File: src/rtl/int_arbiter_if.sv
// Interrupt arbiter bus: raw sources and pipeline status in, CP0/fetch controls out.
// The slave modport is the arbiter; the master modport is the pipeline/CP0 side.
interface int_arbiter_if #(
    parameter int unsigned WIDTH = 32,
    parameter int unsigned NSRC  = 3
);
    logic [NSRC-1:0]  irq_in;
    logic             IE;
    logic [WIDTH-1:0] pc_next;
    logic             inst_ok;
    logic             eret;
    logic             stall;
    logic             redirect;
    logic [WIDTH-1:0] vector_pc;
    logic             IntRequest;
    logic [WIDTH-1:0] EPC_in;
    logic             IE_zero;
    logic             IE_one;
    logic [NSRC-1:0]  pending;
    logic [NSRC-1:0]  in_service;

    modport slave (
        input  irq_in, IE, pc_next, inst_ok, eret,
        output stall, redirect, vector_pc, IntRequest, EPC_in, IE_zero, IE_one,
               pending, in_service
    );

    modport master (
        output irq_in, IE, pc_next, inst_ok, eret,
        input  stall, redirect, vector_pc, IntRequest, EPC_in, IE_zero, IE_one,
               pending, in_service
    );
endinterface

File: src/rtl/int_arbiter.sv
// Interrupt front end for CP0: synchronises and edge-detects sources, arbitrates by fixed
// priority with nesting, and sequences entry at a safe instruction boundary.
module int_arbiter #(
    parameter int unsigned     WIDTH      = 32,
    parameter int unsigned     NSRC       = 3,
    parameter logic [WIDTH-1:0] VEC_BASE   = 32'h0000_0100,
    parameter logic [WIDTH-1:0] VEC_STRIDE = 32'h0000_0040
) (
    input logic           clk,
    input logic           clr,
    int_arbiter_if.slave  bus
);
    localparam int unsigned IdW = (NSRC > 1) ? $clog2(NSRC) : 1;

    typedef enum logic [2:0] {StIdle, StWait, StLatch, StEnter, StHold} state_e;

    state_e           state_q, state_d;
    logic [NSRC-1:0]  sync1_q, sync2_q, sync3_q;
    logic [NSRC-1:0]  pending_q, pending_d;
    logic [NSRC-1:0]  in_service_q, in_service_d;
    logic [IdW-1:0]   sel_q, sel_d;
    logic [WIDTH-1:0] epc_q, epc_d;
    logic [WIDTH-1:0] vec_q, vec_d;
    logic             ie_one_q;

    logic [IdW-1:0]   hp, hs;
    logic [NSRC-1:0]  edge_det, sel_oh, hs_oh;
    logic             eligible, stall, enter;

    assign edge_det = sync2_q & ~sync3_q;
    assign sel_oh   = NSRC'(1) << sel_q;
    assign hs_oh    = NSRC'(1) << hs;

    // Highest set index wins; later iterations overwrite earlier ones.
    always_comb begin
        hp = '0;
        hs = '0;
        for (int unsigned i = 0; i < NSRC; i++) begin
            if (pending_q[i])    hp = IdW'(i);
            if (in_service_q[i]) hs = IdW'(i);
        end
    end

    assign eligible = bus.IE & (|pending_q) & ((in_service_q == '0) | (hp > hs));

    always_comb begin
        state_d = state_q;
        sel_d   = sel_q;
        epc_d   = epc_q;
        vec_d   = vec_q;
        stall   = 1'b0;
        enter   = 1'b0;
        unique case (state_q)
            StIdle: begin
                if (eligible) state_d = StWait;
            end
            StWait: begin
                if (!eligible) begin
                    state_d = StIdle;
                end else if (bus.inst_ok) begin
                    sel_d   = hp;
                    epc_d   = bus.pc_next;
                    state_d = StLatch;
                end
            end
            StLatch: begin
                // Vector registered here so it is valid throughout ENTER and held afterwards.
                stall   = 1'b1;
                vec_d   = VEC_BASE + WIDTH'(sel_q) * VEC_STRIDE;
                state_d = StEnter;
            end
            StEnter: begin
                stall   = 1'b1;
                enter   = 1'b1;
                state_d = StHold;
            end
            StHold: begin
                state_d = StIdle;
            end
            default: state_d = StIdle;
        endcase
    end

    // ERET clear is applied before the entry set so a coincident entry survives.
    always_comb begin
        in_service_d = in_service_q;
        if (bus.eret) in_service_d = in_service_d & ~hs_oh;
        if (enter)    in_service_d = in_service_d | sel_oh;
        pending_d = pending_q;
        if (enter)    pending_d = pending_d & ~sel_oh;
        pending_d = pending_d | edge_det;
    end

    always_ff @(posedge clk or posedge clr) begin
        if (clr) begin
            state_q      <= StIdle;
            sync1_q      <= '0;
            sync2_q      <= '0;
            sync3_q      <= '0;
            pending_q    <= '0;
            in_service_q <= '0;
            sel_q        <= '0;
            epc_q        <= '0;
            vec_q        <= '0;
            ie_one_q     <= 1'b0;
        end else begin
            state_q      <= state_d;
            sync1_q      <= bus.irq_in;
            sync2_q      <= sync1_q;
            sync3_q      <= sync2_q;
            pending_q    <= pending_d;
            in_service_q <= in_service_d;
            sel_q        <= sel_d;
            epc_q        <= epc_d;
            vec_q        <= vec_d;
            ie_one_q     <= bus.eret;
        end
    end

    assign bus.stall      = stall;
    assign bus.redirect   = enter;
    assign bus.IntRequest = enter;
    assign bus.IE_zero    = enter;
    assign bus.IE_one     = ie_one_q;
    assign bus.vector_pc  = vec_q;
    assign bus.EPC_in     = epc_q;
    assign bus.pending    = pending_q;
    assign bus.in_service = in_service_q;
endmodule

File: src/flat_wrapper.sv
// flat-port wrapper written by rule: the top's interface ports become plain ports
module int_arbiter_flat 
#(
    parameter int unsigned     WIDTH      = 32,
    parameter int unsigned     NSRC       = 3,
    parameter logic [WIDTH-1:0] VEC_BASE   = 32'h0000_0100,
    parameter logic [WIDTH-1:0] VEC_STRIDE = 32'h0000_0040
)
  (clk, clr, bus_irq_in, bus_IE, bus_pc_next, bus_inst_ok, bus_eret, bus_stall, bus_redirect, bus_vector_pc, bus_IntRequest, bus_EPC_in, bus_IE_zero, bus_IE_one, bus_pending, bus_in_service);
  int_arbiter_if #(.WIDTH(WIDTH), .NSRC(NSRC)) bus_i ();
  input logic clk;
  input logic clr;
  input wire logic [$bits(bus_i.irq_in)-1:0] bus_irq_in;
  input wire logic [$bits(bus_i.IE)-1:0] bus_IE;
  input wire logic [$bits(bus_i.pc_next)-1:0] bus_pc_next;
  input wire logic [$bits(bus_i.inst_ok)-1:0] bus_inst_ok;
  input wire logic [$bits(bus_i.eret)-1:0] bus_eret;
  output wire logic [$bits(bus_i.stall)-1:0] bus_stall;
  output wire logic [$bits(bus_i.redirect)-1:0] bus_redirect;
  output wire logic [$bits(bus_i.vector_pc)-1:0] bus_vector_pc;
  output wire logic [$bits(bus_i.IntRequest)-1:0] bus_IntRequest;
  output wire logic [$bits(bus_i.EPC_in)-1:0] bus_EPC_in;
  output wire logic [$bits(bus_i.IE_zero)-1:0] bus_IE_zero;
  output wire logic [$bits(bus_i.IE_one)-1:0] bus_IE_one;
  output wire logic [$bits(bus_i.pending)-1:0] bus_pending;
  output wire logic [$bits(bus_i.in_service)-1:0] bus_in_service;
  assign bus_i.irq_in = bus_irq_in;
  assign bus_i.IE = bus_IE;
  assign bus_i.pc_next = bus_pc_next;
  assign bus_i.inst_ok = bus_inst_ok;
  assign bus_i.eret = bus_eret;
  assign bus_stall = bus_i.stall;
  assign bus_redirect = bus_i.redirect;
  assign bus_vector_pc = bus_i.vector_pc;
  assign bus_IntRequest = bus_i.IntRequest;
  assign bus_EPC_in = bus_i.EPC_in;
  assign bus_IE_zero = bus_i.IE_zero;
  assign bus_IE_one = bus_i.IE_one;
  assign bus_pending = bus_i.pending;
  assign bus_in_service = bus_i.in_service;
  int_arbiter #(.WIDTH(WIDTH), .NSRC(NSRC), .VEC_BASE(VEC_BASE), .VEC_STRIDE(VEC_STRIDE)) u_core (.clk(clk), .clr(clr), .bus(bus_i));
endmodule
File: config.mk
export PLATFORM = ihp-sg13g2
export DESIGN_NAME = int_arbiter_flat
export DESIGN_NICKNAME = d
export VERILOG_FILES = /design/src/rtl/int_arbiter_if.sv /design/src/rtl/int_arbiter.sv /design/src/flat_wrapper.sv
export SDC_FILE = /design/constraint.sdc
export NUM_CORES = 1
export LEC_CHECK = 0
export ABC_CLOCK_PERIOD_IN_PS = 2700
export BUFFER_PORTS_ARGS = -buffer_cell sg13g2_buf_4
export CAP_MARGIN = 20
export CORE_ASPECT_RATIO = 0.7
export CORE_UTILIZATION = 51
export DETAILED_ROUTE_END_ITERATION = 6
export GPL_ROUTABILITY_DRIVEN = 0
export PLACE_DENSITY_LB_ADDON = 0.05
export SLEW_MARGIN = 20
export SYNTH_ARGS = -nofsm -noshare
export SYNTH_HDL_FRONTEND = slang
export SYNTH_SLANG_ARGS = --single-unit
File: constraint.sdc
create_clock -name clk -period 2.7 [get_ports clk]
set_input_delay 0.27 -clock clk [delete_from_list [all_inputs] [get_ports clk]]
set_output_delay 0.27 -clock clk [all_outputs]
set_load 0.1 [all_outputs]
Yosys cells after proc, flatten, opt, wreduce, memory -nomap -nowiden
Index checks and enable logic that the tools add are counted.
Cells by class
  $add $sub $neg: 1
  magnitude comparators: 1
  eq/ne operators: 5
  shift-type cells: 2
  mux-type cells: 13
  bitwise operators: 11
  reduce and logical (&&, ||, !) cells: 6
Operators by type and width (number)
  3-bit 2-to-1 mux: 6
  3-bit one-hot mux with 4 select lines: 1
  9-bit by 8-bit adder with 10-bit output (first input constant): 1
  3-bit AND: 3
  3-bit NOT: 3
  3-bit by 2-bit equality test with 1-bit output (second input constant): 2
  3-bit logical NOT: 2
  3-bit bitwise OR: 2
  1-bit by 2-bit left shift with 3-bit output (first input constant): 2
  1-bit 2-to-1 mux: 4
  2-bit 2-to-1 mux: 2
  3-bit by 1-bit equality test with 1-bit output (second input constant): 1
  3-bit != test (second input constant): 1
  3-bit AND reduction: 1
  3-bit OR reduction: 1
  1-bit AND: 2
  2-bit greater-than comparator: 1
  2-bit by 1-bit != test with 1-bit output (second input constant): 1
  2-bit AND reduction: 1
  2-bit OR reduction: 1
  1-bit bitwise OR: 1
Storage, ports and cells
  bits in registers: 85
  input bits: 40

Depth between registers and ports, before layout
Gate-level depths: netlist (run 1).
  depth in word-level cells: 8
  depth in mapped cells: 6

Worst setup path before layout (run 1)
No wires, ideal clock.
  path type: reg2out
  start: reg u_core.state_q[1]
  end: out bus_IntRequest
  data arrival time: 1.916 ns
  data required time: 2.430 ns
  slack: 0.514 ns
  cell stages (with the launch flop): 4
  buffers on the path: 1
  path through: dfrbpq_1 -> nor2b_1 -> and2_1 -> buf_1
Between the ends
  longest elaborated chain between the ends: 2
RTL lines
  start, declared: line int_arbiter.sv:17  | state_e state_q, state_d;
  start signal, assigned: line int_arbiter.sv:96  | state_q <= StIdle;
  start signal, assigned: line int_arbiter.sv:107  | state_q <= state_d;
  3-bit by 2-bit equality test with 1-bit output: line int_arbiter.sv:53  | unique case (state_q)
  1-bit 2-to-1 mux: line int_arbiter.sv:53
  end, declared: line flat_wrapper.sv:21  | output wire logic [$bits(bus_i.IntRequest)-1:0] bus_IntRequest;
Every way passes these cells.

Worst setup path after layout (run 1)
  start: reg u_core.pending_q[2] (netlist: u_core.bus.pending[2])
  end: reg u_core.epc_q[24] (netlist: u_core.bus.EPC_in[24])
Between the ends
  longest elaborated chain between the ends: 5
RTL lines
  start, declared: line int_arbiter.sv:19  | logic [NSRC-1:0] pending_q, pending_d;
  start signal, assigned: line int_arbiter.sv:111  | pending_q <= pending_d;
  2-bit 2-to-1 mux: line int_arbiter.sv:39  | if (pending_q[i]) hp = IdW'(i);
  2-bit greater-than comparator: line int_arbiter.sv:44  | assign eligible = bus.IE & (|pending_q) & ((in_service_q == '0) | (hp > hs));
  1-bit bitwise OR: line int_arbiter.sv:44
  1-bit AND *: line int_arbiter.sv:44
  3-bit AND reduction (no source line) *
  end signal, assigned: line int_arbiter.sv:114  | epc_q <= epc_d;
  end, declared: line int_arbiter.sv:22  | logic [WIDTH-1:0] epc_q, epc_d;
Mark *: on every way between the ends. The rest lies on a longest branch, timed or not.
A chain may end at the register's enable or synchronous reset.

==> impl_metrics.env, run 1 <==
export IMPL_finClkSkew_ns=0.001856
export IMPL_grt_overflow_total=0
export IMPL_cts_hold_buf=0
export IMPL_whs_ns=0.1233
export IMPL_crit_chain="nor2_1 > a221oi_1 > nand4_1 > buf_1 > mux2_1"
export IMPL_ant_nets=0
export IMPL_n_antenna_cell=0
export IMPL_path_buf_inv=1
export IMPL_drt_first_pass_iters=4
export IMPL_worstPathArrival_ns=1.68
export IMPL_clk_pin_slew_ns=0.05
export IMPL_cts_sinks=56
export IMPL_numCtsBuffers=9
export IMPL_yosys_area_top_type_share_pct=67.29
export IMPL_seqPwrFrac_pct=45.5
export IMPL_grt_max_degree=9
export IMPL_via_per_inst=5.096
export IMPL_grt_total_usage_pct=6.548
export IMPL_drt_wl_total_um=7240
export IMPL_vdd_drop_max_mv=5.199
export IMPL_power_density_nw_per_um2=664.0
export IMPL_fp_dieW_um=141.9
export IMPL_cts_buffer_depth=2
export IMPL_hold_path_class="input pin to flop"
export IMPL_r2r_cells=5
export IMPL_post_cts_setup_buffers=0
export IMPL_drive_above_1_share_pct=34.69
export IMPL_p_leak_nw=185.5
export IMPL_cp_max_fo=8
export IMPL_power_frac_comb_pct=46.8
export IMPL_rsz0062_at_grt="false"
export IMPL_worstMarginPinSlew_ns=0.4590
export IMPL_cpPeakStageDelay_ns=0.47
export IMPL_internal_power_mw=2.123
export IMPL_wl_metal2_um=3363
export IMPL_cts_max_level=3
export IMPL_min_from="bus_irq_in[0]"
export IMPL_cp_depth=5
export IMPL_yosysSeqAreaShare_pct=67.29
export IMPL_crit_path_start_kind="flop"
export IMPL_r2r_end="u_core.bus.EPC_in[24]"
export IMPL_num_vias=1381
export IMPL_crit_family="simple AND/OR/NAND/NOR gates"
export IMPL_core_area_sq_um=7653
export IMPL_io_pins=115
export IMPL_post_cts_resize_count=0
export IMPL_path_class="flop to flop"
export IMPL_p_sw_share_pct=41.02
export IMPL_period_minus_slack_ns=1.567
export IMPL_synth_area_leader_cell="dfrbpq_1"
export IMPL_setup_violations=0
export IMPL_final_core_util_pct=70.84
export IMPL_avgSynthCellArea_sq_um=23.70
export IMPL_power_share_clock_pct=7.8
export IMPL_antenna_found_initial=0
export IMPL_io_buffers=85
export IMPL_final_area_sq_um=5421
export IMPL_metal3WireLength_um=3832
export IMPL_drv_cap=0
export IMPL_wl_per_cell_um=26.72
export IMPL_place_area_sq_um=5291
export IMPL_report_final_slew_viol_count=0
export IMPL_drtIter0Drc=28
export IMPL_drv_fanout=0
export IMPL_synth_area_sq_um=4077
export IMPL_initial_core_util_pct=53.27
export IMPL_place_inst=262
export IMPL_p_switching_mw=1.477
export IMPL_worst_r2r_setup_slack_ns=1.13
export IMPL_syn_inst=172
export IMPL_ys_warn_count=1
export IMPL_ys_seq_elements=56
export IMPL_die_y_um=109.8
export IMPL_layout_nets=313
export IMPL_die_area_sq_um=15580
export IMPL_remaining_drc_errors=0
export IMPL_well_tap_count=0
export IMPL_cpMaxStageDelayCell="nand4_1"
export IMPL_max_slew_margin_pct=81.69
export IMPL_min_period_over_period_pct=58.03
export IMPL_cts_tree="done"
export IMPL_status="finished clean"
export IMPL_final_hold_violation_count=0
export IMPL_metal4WireLength_um=44
export IMPL_clock_fmax_mhz=638.3
export IMPL_required_ns=2.81
export IMPL_ys_types=20
export IMPL_hpwl_um=6096
export IMPL_clockRootBuffer="buf_4"
export IMPL_grt_pass1_wl_um=11050
export IMPL_grt_pass1_vias=1618
export IMPL_hold_end="u_core.sync1_q[0]"
export IMPL_insertion_delay_ns=0.23
export IMPL_tns_ns=0
export IMPL_ys_top_cells_by_area="dfrbpq_1, mux2_1, buf_1"
export IMPL_final_cell_count_no_fill=271
export IMPL_rows=19
export IMPL_worstSetupEndpointType="flop"
export IMPL_area_delta_synth_final_pct=32.98
export IMPL_worstReg2RegStart="u_core.bus.pending[2]"
export IMPL_hold_path_depth=1
cell usage in the layout, fill, tap and decap left out:
cell type,count
nand2_1,2
and2_1,2
nor2_1,3
nor2b_1,5
mux2_1,36
o21ai_1,6
inv_1,10
nor3_1,1
nand4_1,1
a22oi_1,2
buf_4,94
dfrbpq_1,56
tielo,29
a21oi_1,2
buf_1,13
or2_1,1
nand3_1,2
nand2b_1,5
a221oi_1,1
layer usage:
layer | up-vias | track usage [%] | share of wire, %
Metal1 | 751 | - | -
Metal2 | 622 | 13.75 | 46
Metal3 | 8 | 12.48 | 53
Metal4 | 0 | 0 | 0.61
Metal5 | - | 0 | 0
final cells by class:
cell class	count	area (sq um)
flip-flops and latches	56	2743
clock buffers	9	130.6
inverters	10	54.43
multi-input cells	69	954.4
repair buffers	98	1328
tie cells	29	210.5
fillers	325	2232
synthesized netlist by cell type:
library cell	count
a22oi_1	2
buf_8	3
or2_1	1
and2_1	2
nor3_1	1
a221oi_1	1
buf_4	1
nand3_1	2
nor2b_1	5
mux2_1	36
inv_1	10
nand2_1	2
nand4_1	1
nand2b_1	5
dfrbpq_1	56
o21ai_1	6
a21oi_1	2
buf_1	32
tielo	1
nor2_1	3
how the worst max path moves through the flow:
stage	startpoint	end	slack, ns
floorplan	u_core.state_q[1]	bus_IntRequest	0.51
global placement	bus_IE	u_core.bus.EPC_in[8]	1.11
detailed placement	bus_IE	u_core.bus.EPC_in[8]	1.06
CTS	u_core.bus.pending[2]	u_core.bus.EPC_in[12]	1.08
global route	u_core.bus.pending[2]	u_core.bus.EPC_in[20]	0.95
finish	u_core.bus.pending[2]	u_core.bus.EPC_in[24]	1.13
cell families (layout without fill, tap and decap cells):
kind of cell	Yosys count	count (layout)	synth area share (%)
and+or+nand+nor	22	22	4.717
other	1	29	0.1780
DFF	56	56	67.29
AOI/OAI and AO/OA	11	11	2.668
muxes	36	36	16.02
buffers and inverters	46	117	9.123
power groups by stage:
stage,registers (mW),clock network (mW),logic [mW]
detailed placement,1.65,0,1.71
floorplan,2.50,0,0.428
global route,1.67,0.317,1.74
CTS,1.64,0.289,1.70
finish,1.64,0.280,1.68
global placement,1.66,0,1.69
per-stage QoR:
stage / power [mW] / worst slack (ns)
after global placement: 3.348 / 1.105
after global routing: 3.725 / 0.9537
after detailed placement: 3.357 / 1.060
final: 3.600 / 1.133
after floorplan: 2.930 / 0.5136
after CTS: 3.634 / 1.078
sequential cells by signal, summed over array words and instances (netlist names), 2 cells and up:
register / flops
u_core.bus.EPC_in: 32
u_core.bus.in_service: 3
u_core.bus.pending: 3
u_core.bus.vector_pc: 3
u_core.sel_q: 2
u_core.state_q: 3
u_core.sync1_q: 3
u_core.sync2_q: 3
u_core.sync3_q: 3
Note: power is estimated with default switching activity, not from simulation.
==> inputs of run 2 (changes only) <==
ABC_CLOCK_PERIOD_IN_PS = 1500   (was 2700)
CORE_UTILIZATION = 47   (was 51)
clock period = 1.5 ns   (was 2.7 ns; I/O delays follow)
==> impl_metrics.env, run 2 (synthesis results as in run 1) <==
export IMPL_crit_path_start_kind="flop"
export IMPL_largest_register_ff_count=32
export IMPL_drtIter0Drc=34
export IMPL_r2r_cells=6
export IMPL_grt_overflow_total=0
export IMPL_layout_setup_ws_ns=0.2442
export IMPL_numCtsBuffers=9
export IMPL_pre_cts_ws_ns=0.2316
export IMPL_max_slew_margin_pct=90.76
export IMPL_p_sw_share_pct=41.05
export IMPL_grt_total_usage_pct=6.300
export IMPL_final_cell_count_no_fill=278
export IMPL_ant_nets=0
export IMPL_mostFrequentLayoutCell="buf_4"
export IMPL_worstSetupEndpointType="flop"
export IMPL_setup_violations=0
export IMPL_clock_fmax_mhz=796.3
export IMPL_finClkSkew_ns=0.003410
export IMPL_cts_sinks=56
export IMPL_most_common_layout_cells="buf_4, dfrbpq_1, mux2_1"
export IMPL_final_hold_violation_count=0
export IMPL_initial_core_util_pct=48.64
export IMPL_num_vias=1403
export IMPL_p_total_mw=6.507
export IMPL_drv_fanout=0
export IMPL_n_antenna_cell=0
export IMPL_hold_path_class="input pin to flop"
export IMPL_min_period_over_period_pct=83.72
export IMPL_layout_nets=320
export IMPL_worstMarginPinSlew_ns=0.2318
export IMPL_drv_cap=0
export IMPL_hpwl_um=6226
export IMPL_insertion_delay_ns=0.23
export IMPL_crit_chain="nor2_1 > a221oi_1 > nand4_1 > buf_4 > buf_1 > mux2_1"
export IMPL_vdd_drop_max_mv=8.307
export IMPL_drt_wl_total_um=7475
export IMPL_well_tap_count=0
export IMPL_seqPwrFrac_pct=45.2
export IMPL_final_core_util_pct=65.89
export IMPL_p_leak_nw=225.0
export IMPL_worst_r2r_setup_slack_ns=0.24
export IMPL_via_per_inst=5.047
export IMPL_path_class="flop to flop"
export IMPL_fp_dieW_um=146.3
export IMPL_cpMaxStageDelayCell="dfrbpq_1"
export IMPL_drt_first_pass_iters=4
export IMPL_cts_tree="done"
export IMPL_power_density_nw_per_um2=1178
export IMPL_cts_buffer_depth=2
export IMPL_path_buf_inv=2
export IMPL_report_final_slew_viol_count=0
export IMPL_nFillCells=388
export IMPL_core_area_sq_um=8383
export IMPL_status="finished clean"
export IMPL_worstPathArrival_ns=1.37
export IMPL_rsz0062_at_grt="false"
export IMPL_io_buffers=85
export IMPL_io_pins=115
export IMPL_die_area_sq_um=16520
export IMPL_cp_depth=6
export IMPL_worstReg2RegStart="u_core.bus.pending[2]"
export IMPL_remaining_drc_errors=0
export IMPL_cts_max_level=3
export IMPL_place_inst=265
export IMPL_power_share_clock_pct=7.8
export IMPL_area_delta_synth_final_pct=35.47
export IMPL_r2r_end="u_core.bus.EPC_in[3]"
export IMPL_post_cts_resize_count=0
export IMPL_power_frac_comb_pct=47.0
export IMPL_internal_power_mw=3.836
export IMPL_setup_worst_path_end="u_core.bus.EPC_in[3]"
export IMPL_crit_start="u_core.bus.pending[2]"
export IMPL_grt_pass1_wl_um=11200
export IMPL_die_y_um=112.9
export IMPL_grt_max_degree=9
export IMPL_clk_pin_slew_ns=0.05
export IMPL_cpPeakStageDelay_ns=0.23
export IMPL_rows=20
export IMPL_antenna_found_initial=0
export IMPL_cp_max_fo=8
export IMPL_crit_family="buffers and inverters"
export IMPL_p_switching_mw=2.671
export IMPL_period_minus_slack_ns=1.256
export IMPL_drive_above_1_share_pct=35.25
export IMPL_wl_per_cell_um=26.89
export IMPL_clockRootBuffer="buf_4"
export IMPL_grt_pass1_vias=1628
export IMPL_whs_ns=0.1051
export IMPL_required_ns=1.61
run 2: per-layer routing:
| layer | share of wire, % | global-route usage, % | wire (um) | up-vias |
|---|---|---|---|---|
| Metal3 | 50 | 11.37 | 3750 | 0 |
| Metal1 | - | - | - | 769 |
| Metal2 | 50 | 14.17 | 3724 | 634 |
| Metal5 | 0 | 0 | 0 | - |
| Metal4 | 0 | 0 | 0 | 0 |
run 2: how the worst min path moves through the flow:
| stage | start | endpoint | slack, ns | cells past startpoint |
|---|---|---|---|---|
| detailed placement | u_core.sync1_q[2] | u_core.sync2_q[2] | 0.18 | 0 |
| finish | bus_pc_next[2] | u_core.bus.EPC_in[2] | 0.11 | 2 |
| CTS | bus_eret | u_core.bus.IE_one | 0.004 | 1 |
| global placement | u_core.sync1_q[1] | u_core.sync2_q[1] | 0.18 | 0 |
| global route | bus_pc_next[2] | u_core.bus.EPC_in[2] | 0.07 | 2 |
| floorplan | bus_eret | u_core.bus.IE_one | 0.18 | 0 |
run 2: per-stage QoR:
step / setup TNS [ns] / area [sq um]
6_report: 0 / 5523
5_1_grt: 0 / 5523
4_1_cts: 0 / 5507
3_5_place_dp: 0 / 5327
3_3_place_gp: 0 / 5327
2_1_floorplan: -0.1047 / 4286
run 2: final cells by class:
| type | instances | area [sq um] | share of cell area (%) |
|---|---|---|---|
| repair buffers | 105 | 1424 | 25.79 |
| tie cells | 29 | 210.5 | 3.811 |
| inverters | 10 | 54.43 | 0.9855 |
| clock buffers | 9 | 130.6 | 2.365 |
| multi-input cells | 69 | 959.8 | 17.38 |
| flip-flops and latches | 56 | 2743 | 49.67 |
run 2: power by group through the flow:
stage / Clock, mW / Combinational [mW] / Sequential, mW
2_1_floorplan: 0 / 0.773 / 4.50
3_3_place_gp: 0 / 3.06 / 2.98
3_5_place_dp: 0 / 3.07 / 2.97
4_1_cts: 0.520 / 3.08 / 2.95
5_1_grt: 0.571 / 3.16 / 2.99
6_report: 0.509 / 3.06 / 2.94
run 2: what timing repair did:
| item | 4_1_cts | 5_1_grt |
|---|---|---|
| hold endpoints to repair | 3 | 1 |
| setup buffers | 0 | 0 |
| hold buffers | 3 | 1 |
==> inputs of run 3 (changes only) <==
ABC_AREA = 1   (was not set)
ABC_CLOCK_PERIOD_IN_PS = 1300   (was 1500)
CORE_UTILIZATION = 49   (was 47)
clock period = 1.3 ns   (was 1.5 ns; I/O delays follow)
==> impl_metrics.env, run 3 <==
export IMPL_rsz0062_at_grt="false"
export IMPL_avgSynthCellArea_sq_um=17.07
export IMPL_cp_max_fo=8
export IMPL_fp_dieW_um=150.0
export IMPL_yosysSeqAreaShare_pct=60.43
export IMPL_drv_cap=0
export IMPL_clk_pin_slew_ns=0.05
export IMPL_tns_ns=0
export IMPL_initial_core_util_pct=52.34
export IMPL_synth_area_sq_um=4540
export IMPL_p_leak_nw=206.4
export IMPL_die_area_sq_um=17330
export IMPL_p_total_mw=7.426
export IMPL_clockRootBuffer="buf_4"
export IMPL_io_pins=115
export IMPL_numCtsBuffers=9
export IMPL_grt_max_degree=9
export IMPL_max_slew_margin_pct=90.45
export IMPL_drv_fanout=0
export IMPL_remaining_drc_errors=0
export IMPL_hpwl_um=7732
export IMPL_grt_overflow_total=0
export IMPL_power_density_nw_per_um2=1239
export IMPL_ys_warn_count=1
export IMPL_status="finished clean"
export IMPL_synthTopCellsByCount="nand2_1, dfrbpq_1, buf_1"
export IMPL_grt_pass1_wl_um=14060
export IMPL_mostFrequentLayoutCell="buf_4"
export IMPL_worstMarginPinSlew_ns=0.2394
export IMPL_cts_buffer_depth=2
export IMPL_drt_wl_total_um=9318
export IMPL_worstSetupEndpointType="flop"
export IMPL_clock_fmax_mhz=845.7
export IMPL_antenna_found_initial=0
export IMPL_synth_most_common_cell="nand2_1"
export IMPL_period_minus_slack_ns=1.182
export IMPL_drt_first_pass_iters=4
export IMPL_syn_inst=266
export IMPL_area_delta_synth_final_pct=32.01
export IMPL_r2r_cells=6
export IMPL_worst_r2r_setup_slack_ns=0.12
export IMPL_hold_end="u_core.bus.EPC_in[21]"
export IMPL_whs_ns=0.05677
export IMPL_synth_flop_cell="dfrbpq_1"
export IMPL_r2r_end="u_core.bus.EPC_in[25]"
export IMPL_drtIter0Drc=97
export IMPL_grt_pass1_vias=2143
export IMPL_worstPathArrival_ns=1.30
export IMPL_crit_path_start_kind="flop"
export IMPL_post_cts_resize_count=0
export IMPL_yosys_area_top_type_share_pct=60.43
export IMPL_n_antenna_cell=0
export IMPL_cts_max_level=3
export IMPL_seqCellArea_sq_um=2743
export IMPL_ys_types=18
export IMPL_largest_register_ff_count=32
export IMPL_report_final_slew_viol_count=0
export IMPL_nFillCells=429
export IMPL_final_cell_count_no_fill=378
export IMPL_setup_violations=0
export IMPL_layout_nets=420
export IMPL_hold_path_class="input pin to flop"
export IMPL_rows=20
export IMPL_required_ns=1.41
export IMPL_most_common_layout_cells="buf_4, nand2_1, dfrbpq_1"
export IMPL_io_buffers=85
export IMPL_min_period_over_period_pct=90.96
export IMPL_wl_per_cell_um=24.65
export IMPL_final_hold_violation_count=0
export IMPL_insertion_delay_ns=0.24
export IMPL_well_tap_count=0
export IMPL_min_from="bus_pc_next[21]"
export IMPL_grt_total_usage_pct=7.241
export IMPL_finClkSkew_ns=0.006814
export IMPL_num_vias=1972
export IMPL_ant_nets=0
export IMPL_multi_input_area_sq_um=1239
export IMPL_core_area_sq_um=8673
export IMPL_synth_area_leader_cell="dfrbpq_1"
export IMPL_cts_tree="done"
export IMPL_ys_top_cells_by_area="dfrbpq_1, nand2_1, nand4_1"
export IMPL_worstReg2RegStart="u_core.state_q[2]"
export IMPL_hold_path_depth=3
export IMPL_cts_sinks=56
export IMPL_path_class="flop to flop"
export IMPL_drive_above_1_share_pct=27.25
export IMPL_place_inst=365
export IMPL_via_per_inst=5.217
export IMPL_vdd_drop_max_mv=29.85
export IMPL_die_y_um=115.5
export IMPL_ys_seq_elements=56
[run 3: cell types whose count changed in the layout (fill, tap and decap cells not counted), moves of 3 or more]
cell and delta:
nand2_1 +83, mux2_1 -36, nand4_1 +35, buf_1 +16, inv_1 +5, nand2b_1 -4
nor2b_1 -3, o21ai_1 +3
[run 3: worst max-delay path by stage]
stage	from	end	slack, ns	depth (start not counted)
after floorplan	u_core.state_q[0]	bus_IntRequest	-0.09	3
after global placement	u_core.state_q[2]	u_core.bus.EPC_in[20]	0.18	6
after detailed placement	u_core.state_q[2]	u_core.bus.EPC_in[20]	0.15	6
after CTS	u_core.state_q[2]	u_core.bus.EPC_in[20]	0.13	6
after global routing	u_core.state_q[2]	u_core.bus.EPC_in[25]	0.005	6
final	u_core.state_q[2]	u_core.bus.EPC_in[25]	0.12	6
[run 3: final cells by class]
| type | count | share of cell area (%) |
|---|---|---|
| Tie cell | 29 | 3.512 |
| Multi-Input combinational cell | 145 | 20.68 |
| Clock buffer | 9 | 2.180 |
| Timing Repair Buffer | 122 | 26.25 |
| Inverter | 17 | 1.605 |
| Sequential cell | 56 | 45.78 |
[run 3: metrics by stage]
step           util, %  setup WS (ns)  area [sq um]
3_3_place_gp     66.84         0.1817          5797
6_report         69.10         0.1175          5993
5_1_grt          69.10       0.004930          5993
2_1_floorplan        -       -0.09420          4752
4_1_cts          69.10         0.1271          5993
3_5_place_dp     66.84         0.1474          5797
[run 3: power breakdown]
group / switching (mW) / total, mW / internal, mW
clock: 0.345 / 0.600 / 0.255
combinational: 2.61 / 3.50 / 0.886
sequential: 0.229 / 3.33 / 3.10
[run 3: cells by family (layout without fill, tap and decap cells)]
kind of cell	count (synthesis)	count (layout)	share of synthesized area (%)
simple gates	135	135	25.02
buf+inv	64	148	12.27
flops	56	56	60.43
compound gates	10	10	2.118
other cells	1	29	0.1599
[run 3: layer usage]
metal | up-vias | track usage (%) | wire, um
Metal5 | - | 0 | 0
Metal4 | 0 | 0 | 68
Metal3 | 14 | 13.76 | 4840
Metal2 | 877 | 15.27 | 4409
Metal1 | 1081 | - | -
[run 3: what timing repair did]
item | 4_1_cts | 5_1_grt
hold endpoints to repair | 4 | 0
hold buffers | 4 | 0
setup buffers | 0 | 0
[run 3: worst max-delay path, cell delays in order, from the launching register on]
cell and delay (ns):
dfrbpq_1 0.22, nand2b_2 0.14, nor2_2 0.10, buf_1 0.21, buf_1 0.19, nand4_1 0.15
nand2_1 0.05
